**config.mk**
```make
export PLATFORM = ihp-sg13g2
export DESIGN_NAME = cic_comb_upsample
export DESIGN_NICKNAME = d
export VERILOG_FILES = /design/src/rtl/cic_comb_upsample.sv
export SDC_FILE = /design/constraint.sdc
export NUM_CORES = 1
export LEC_CHECK = 0
export BUFFER_PORTS_ARGS = -buffer_cell sg13g2_buf_2
export CAP_MARGIN = 10
export CORE_MARGIN = 30
export CORE_UTILIZATION = 62
export CTS_CLUSTER_SIZE = 4
export DETAILED_ROUTE_END_ITERATION = 16
export HOLD_SLACK_MARGIN = 0.02
export PLACE_DENSITY = 0.83
export SLEW_MARGIN = 10
export SYNTH_ARGS = -nofsm -noshare
export SYNTH_HDL_FRONTEND = slang
export SYNTH_SLANG_ARGS = --single-unit
```
**constraint.sdc**
```tcl
create_clock -name clk -period 5.09 [get_ports clk]
set_clock_uncertainty 0.15 [all_clocks]
set_input_delay 0 -clock clk [delete_from_list [all_inputs] [get_ports clk]]
set_output_delay 0 -clock clk [all_outputs]
set_load 0.01 [all_outputs]
```
**src/rtl/cic_comb_upsample.sv**
```systemverilog
// Purpose: CIC interpolator front end; N comb stages (delay M) at the input rate, then zero-stuff by R.
// Latency: ena/out are registered one clk after each strobe slot; a held sample leaves on the next phase-0 slot.
// Backpressure: one-entry holding register; in_ready = register empty. An empty phase-0 slot emits 0 and sets sticky underrun.
module cic_comb_upsample #(
    parameter int BITWIDTH = 32,
    parameter int IN_W     = 16,
    parameter int N        = 3,
    parameter int M        = 1,
    parameter int R        = 8,
    parameter int CLK_DIV  = 1
) (
    input  logic                clk,
    input  logic                rst,
    input  logic [IN_W-1:0]     in_data,
    input  logic                in_valid,
    output logic                in_ready,
    output logic                ena,
    output logic [BITWIDTH-1:0] out,
    output logic                underrun
);

    localparam int DIV_W = (CLK_DIV > 1) ? $clog2(CLK_DIV) : 1;
    localparam int PH_W  = $clog2(R);

    typedef enum logic {
        S_IDLE,
        S_RUN
    } state_t;

    state_t              r_state;
    logic [DIV_W-1:0]    r_div;
    logic [PH_W-1:0]     r_phase;
    logic [BITWIDTH-1:0] r_hold;
    logic                r_hold_full;
    // r_z[k][j]: stage k input delayed by j+1 low-rate samples
    logic [BITWIDTH-1:0] r_z [N][M];

    logic [BITWIDTH-1:0] w_xin [N];
    logic [BITWIDTH-1:0] w_xout [N];
    logic                w_push;
    logic                w_slot;

    // The holding register is the only thing gating acceptance; nothing is accepted while reset is held.
    assign in_ready = !rst && !r_hold_full;
    assign w_push   = in_valid && in_ready;
    assign w_slot   = (r_state == S_RUN) && (r_div == DIV_W'(CLK_DIV - 1));

    // Comb cascade on the held sample: each stage subtracts its input from M samples ago.
    always_comb begin
        logic [BITWIDTH-1:0] v_x;
        v_x = r_hold;
        for (int k = 0; k < N; k++) begin
            w_xin[k]  = v_x;
            w_xout[k] = v_x - r_z[k][M-1];
            v_x       = w_xout[k];
        end
    end

    // Control FSM, rate divider, phase counter, holding register, comb delay lines and outputs.
    always_ff @(posedge clk) begin
        if (rst) begin
            r_state     <= S_IDLE;
            r_div       <= '0;
            r_phase     <= '0;
            r_hold      <= '0;
            r_hold_full <= 1'b0;
            ena         <= 1'b0;
            out         <= '0;
            underrun    <= 1'b0;
            for (int k = 0; k < N; k++) begin
                for (int j = 0; j < M; j++) begin
                    r_z[k][j] <= '0;
                end
            end
        end else begin
            ena <= 1'b0;

            // Push and pop are mutually exclusive: push needs an empty register, pop a full one.
            if (w_push) begin
                r_hold      <= BITWIDTH'(signed'(in_data));
                r_hold_full <= 1'b1;
            end

            case (r_state)
                S_IDLE: begin
                    r_div <= '0;
                    if (r_hold_full) begin
                        r_state <= S_RUN;
                    end
                end
                S_RUN: begin
                    if (w_slot) begin
                        r_div <= '0;
                        ena   <= 1'b1;
                        if (r_phase == PH_W'(R - 1)) begin
                            r_phase <= '0;
                        end else begin
                            r_phase <= r_phase + PH_W'(1);
                        end

                        if (r_phase == '0) begin
                            if (r_hold_full) begin
                                r_hold_full <= 1'b0;
                                out         <= w_xout[N-1];
                                for (int k = 0; k < N; k++) begin
                                    r_z[k][0] <= w_xin[k];
                                    for (int j = 1; j < M; j++) begin
                                        r_z[k][j] <= r_z[k][j-1];
                                    end
                                end
                            end else begin
                                // Keep the output rate: emit a zero and leave the comb state untouched.
                                out      <= '0;
                                underrun <= 1'b1;
                            end
                        end else begin
                            out <= '0;
                        end
                    end else begin
                        r_div <= r_div + DIV_W'(1);
                    end
                end
                default: r_state <= S_IDLE;
            endcase
        end
    end

endmodule

```
# Word level (Yosys, flattened, before mapping)
# Memory sizes are Yosys's and may differ from the RTL's.
# Cells that the tools add are included.
# word_totals
output_inout_bits	35
inputBits	19
mem_count	1
ramBits	96
elab_cells	53
register_bits	56
# classes
reduce_logical	9
addsub	5
muxes	23
n_bitwise	6
eq_ne	1
# memory_table
memory	depth	word_bits	read_ports	rd_clocked_by_memory_dff	wr	line_no	source
r_z	3	32	3	0	3	36	logic [BITWIDTH-1:0] r_z [N][M];
# op_table
cell	n
two-way mux 32 bit	5
subtractor 32 bit	3
two-way mux 1 bit	16
AND reduction 4 bit	1
adder 3 x 1 -> 3 bit, second input constant	1
== test 3 bit, second input constant	1
logical AND 1 bit	3
logical NOT 3 bit	1
two-way mux 3 bit	1
NOT 1 bit	3
OR 1 bit	3
logical NOT 1 bit	2
case mux 1 bit (2 select lines)	1
AND reduction 2 bit	1
OR reduction 2 bit	1
adder 1 bit, second input constant	1

# Longest topological paths before layout
# depth
ltp_word	8
ltp_mapped	27
mapped_depth_nobuf	20

# Least setup slack after synthesis
# No wires, ideal clock.
# synth_timing
path_kind	flip-flop to flip-flop
startpoint	mem r_z[0][0] in the netlist's numbering
endpoint	reg out[22]
required_time_ns	4.819
arrival_time_ns	3.380
n_path_buf	5
path_slack_ns	1.439
setup_time_ns	0.121
stages_incl_launch_ff	26
synth_period_minus_slack_ns	3.651
cell_sequence	dfrbpq_1 buf_16 nor2b_2 o21ai_1 mux2_1 a21oi_1 a21oi_2 o21ai_1 o21ai_1 buf_2 a221oi_1 xnor2_1 or2_1 buf_1 and3_1 o21ai_1 nand2_1 o21ai_1 nand3_1 a221oi_1 buf_8 a21o_1 buf_4 nand4_1 and4_1 or3_1
# synth_rtl
element	line_no	source
from (decl)	36	
to (signal assigned)	104	out <= w_xout[N-1];
to (decl)	18	output logic [BITWIDTH-1:0] out,

==> key figures <==
Outcome
  • Status: finished, violations left
  • Failing checks: fanout limit

Routing
  • Router iterations before antenna repair: 4
  • Highest routing layer actually used: Metal5
  • Routed length on Metal3: 14.0 mm
  • Residual DRC: 0
  • DRT Metal2 WL: 15.1 mm
  • Metal4 wire len: 1.14 mm
  • Vias: 8107
  • Final wirelength: 30.2 mm
  • Initial DRC Count: 619
  • DR vias/cell: 6.11
  • Average wire per standard cell: 22.8 um
  • Post-DRT Antenna Nets: 0

STA
  • Peak Freq: 218 MHz
  • RSZ-0062 raised after global routing: no
  • Relative slew slack: 78.7%
  • # setup viols final: 0
  • Final worst path period share: 90.1%
  • Tmin final: 4.59 ns
  • Worst-Margin Slew: 0.533 ns
  • Max-fanout violation count: 1
  • Final Hold Fails: 0
  • Final Slew Violations: 0
  • Setup TNS: 0 ns

Global route
  • Total track usage: 8.39%
  • Vias in the first global route: 8069
  • First-pass GRT wire length: 48.7 mm
  • Largest net degree at the start of global routing: 17
  • GRT overflow: 0
  • Initial antenna violation count: 0

Clock network
  • Resized Gates After CTS: 0
  • Hold Buf Count CTS: 22
  • Maximum buffer depth of the clock tree: 3
  • CTS buffer count: 49
  • Post-CTS Repair Setup Buffers: 0
  • Worst-path clk slew: 0.02 ns
  • Clock sink count: 120
  • CTS root buffer: buf_8
  • TritonCTS clock tree: built
  • H-tree Lvls: 5
  • Worst-Skew Late Latency: 0.37 ns

Yosys
  • Seq cells post-synth: 120
  • Largest area contributor in the netlist: dfrbpq_1
  • Yosys warns: 1
  • Dominant cells by area after synthesis: dfrbpq_1 (38%), xnor2_1 (5.8%), nor2_1 (5.6%)
  • Sequential share of the synthesized area: 37.6%
  • Mean Syn Cell Area: 14.1 sq um
  • Distinct cells, synth: 38
  • Mapped Area: 15600 sq um
  • Synth Flop Type: dfrbpq_1
  • Gate Count Post-Synth: 1109
  • Top cell type's share of synthesized area: 37.6%

Final layout
  • Fillers: 1106
  • Leading cell type in the layout, fill and taps excluded: nor2_1
  • Post-layout nets: 1339
  • Area Overhead vs Synth: 18.1%
  • Non-filler instance count after layout: 1326
  • Layout cell share with drive strength beyond 1: 9.13%
  • Commonest non-fill, non-tap cells in the layout: nor2_1 (121), dfrbpq_1 (120), tiehi (120)
  • Antenna diode count: 0
  • Footprint of the multi-input gates: 8650 sq um
  • FF/Latch Area: 5880 sq um

Power
  • Worst vdd ir: 3470 uV
  • Net Sw Frac: 22.4%
  • Tot Pwr: 0.00317 W
  • Pwr/cell area: 172 nW/um^2
  • Leakage power: 499 nW
  • Sequential share of power: 42.5%
  • Int Power: 0.00246 W
  • Combinational share of power: 16.1%
  • NetSw: 0.000710 W
  • Clock power share: 41.4%

Floorplan
  • Die Ht: 219 um
  • Core Rows: 41
  • Initial core utilization: 63.6%
  • Die width: 219 um
  • N_taps: 0
  • I/O pin cnt: 54
  • Die area: 47800 sq um
  • Core box area: 24500 sq um

Critical path
  • Critical path's most frequent cell: a221oi_1
  • CP Data Required Time: 5.19 ns
  • Max stage delay on crit path: 0.37 ns
  • Worst-path fanout max: 8
  • Critical setup path kind: reg -> reg
  • Critical Path Source Type: flop
  • Crit-path cells: nand2_1 -> a21o_1 -> a221oi_1 -> a21oi_1 -> a21oi_2 -> a21oi_1 -> o21ai_1 -> a22oi_1 -> a21oi_2 -> and2_1 -> xnor2_1 -> nor2b_2 -> nor4_1 -> o21ai_1 -> nand3_1 -> a221oi_1 -> buf_1 -> nand2_1 -> buf_1 -> and3_1 -> a221oi_1 -> or4_1
  • CP arrival: 4.69 ns
  • Slowest stage cell, crit path: a221oi_1
  • CP Capture Type: flop

Hold path
  • Min-delay worst type: in -> reg

Placement
  • Port bufs: 53
  • DP HPWL: 22.7 mm
  • Placed cells: 1247
  • Placer Congestion: 0.516

Flow run
  • Max_cap viols: 0
worst paths after layout:
check	slack [ns]	to	cells after the start	from
min	0.05	r_hold[7]	3	in_data[7]
min reg2reg	0.13	out[17]	2	out[17]
max	0.50	out[29]	22	r_z[0][0]
max reg2reg	0.50	out[29]	22	r_z[0][0]
area by class of cell:
class | count | share of cell area (%)
Clock buffer | 49 | 8.16
Clock inverter | 8 | 0.236
Inverter | 45 | 1.33
Multi-Input combinational cell | 853 | 46.9
Sequential cell | 120 | 31.9
Tie cell | 120 | 4.72
Timing Repair Buffer | 131 | 6.76
power by group through the flow:
| stage | registers (W) | logic (W) | clock network (W) |
|---|---|---|---|
| global route | 0.00135 | 0.000563 | 0.00138 |
| global placement | 0.00136 | 0.000473 | 0 |
| detailed placement | 0.00136 | 0.000486 | 0 |
| CTS | 0.00135 | 0.000501 | 0.00132 |
| floorplan | 0.00135 | 0.000402 | 0 |
| finish | 0.00135 | 0.000511 | 0.00131 |
per-layer routing:
| layer | vias up | track usage (%) |
|---|---|---|
| Metal1 | 4224 | - |
| Metal2 | 3654 | 19.9 |
| Metal3 | 225 | 14.1 |
| Metal4 | 4 | 0.154 |
| Metal5 | - | 0 |
sequential cells by signal, summed over array words and instances, names as in the netlist:
register,cells
r_state,1
underrun,1
r_phase,3
r_hold,16
out,32
r_hold_full,1
r_z,65
ena,1
cells by family (layout without fill, tap and decap cells):
kind of cell | after synthesis | in the layout | synth area share, %
multiplexers | 18 | 18 | 2.09
other | 1 | 120 | 0.0465
AND/OR/NAND/NOR | 506 | 506 | 29.1
AO/OA/AOI/OAI | 249 | 249 | 16.8
flip-flops | 120 | 120 | 37.6
buffers and inverters | 135 | 233 | 6.90
XOR/XNOR | 80 | 80 | 7.44
synth_stat cells (all sizes together) (6+ instances only):
master and number:
nor2 123, dfrbpq 120, nand2 113, a21oi 93, buf 90, xnor2 62
o21ai 60, inv 45, and2 40, a22oi 37, nor2b 35, a21o 32
nand4 30, nor3 30, a221oi 27, nand2b 27, nand3 27, mux2 18
xor2 18, and3 16, or2 16, or3 14, or4 11, and4 9
nand3b 9, nor4 6
stage by stage:
stage / cell area (sq um) / utilization (%) / hold slack [ns] / setup WS [ns]
floorplan: 16500 / - / -0.0394 / 1.44
global placement: 16500 / 67.4 / 0.0418 / 0.846
detailed placement: 16500 / 67.4 / 0.0470 / 0.656
CTS: 18400 / 75.1 / 0.0214 / 0.612
global route: 18400 / 75.1 / 0.0216 / 0.0996
finish: 18400 / 75.1 / 0.0491 / 0.502
worst max-delay path, delay by kind of cell (launching register included):
kind,cells,cell delay (ns)
AOI/OAI and AO/OA,11,2.35
xor gates and xnor gates,1,0.19
buffers and inverters,2,0.43
DFF,1,0.26
and+or+nand+nor,8,1.08
No activity file was read; power rests on OpenSTA's default activity.
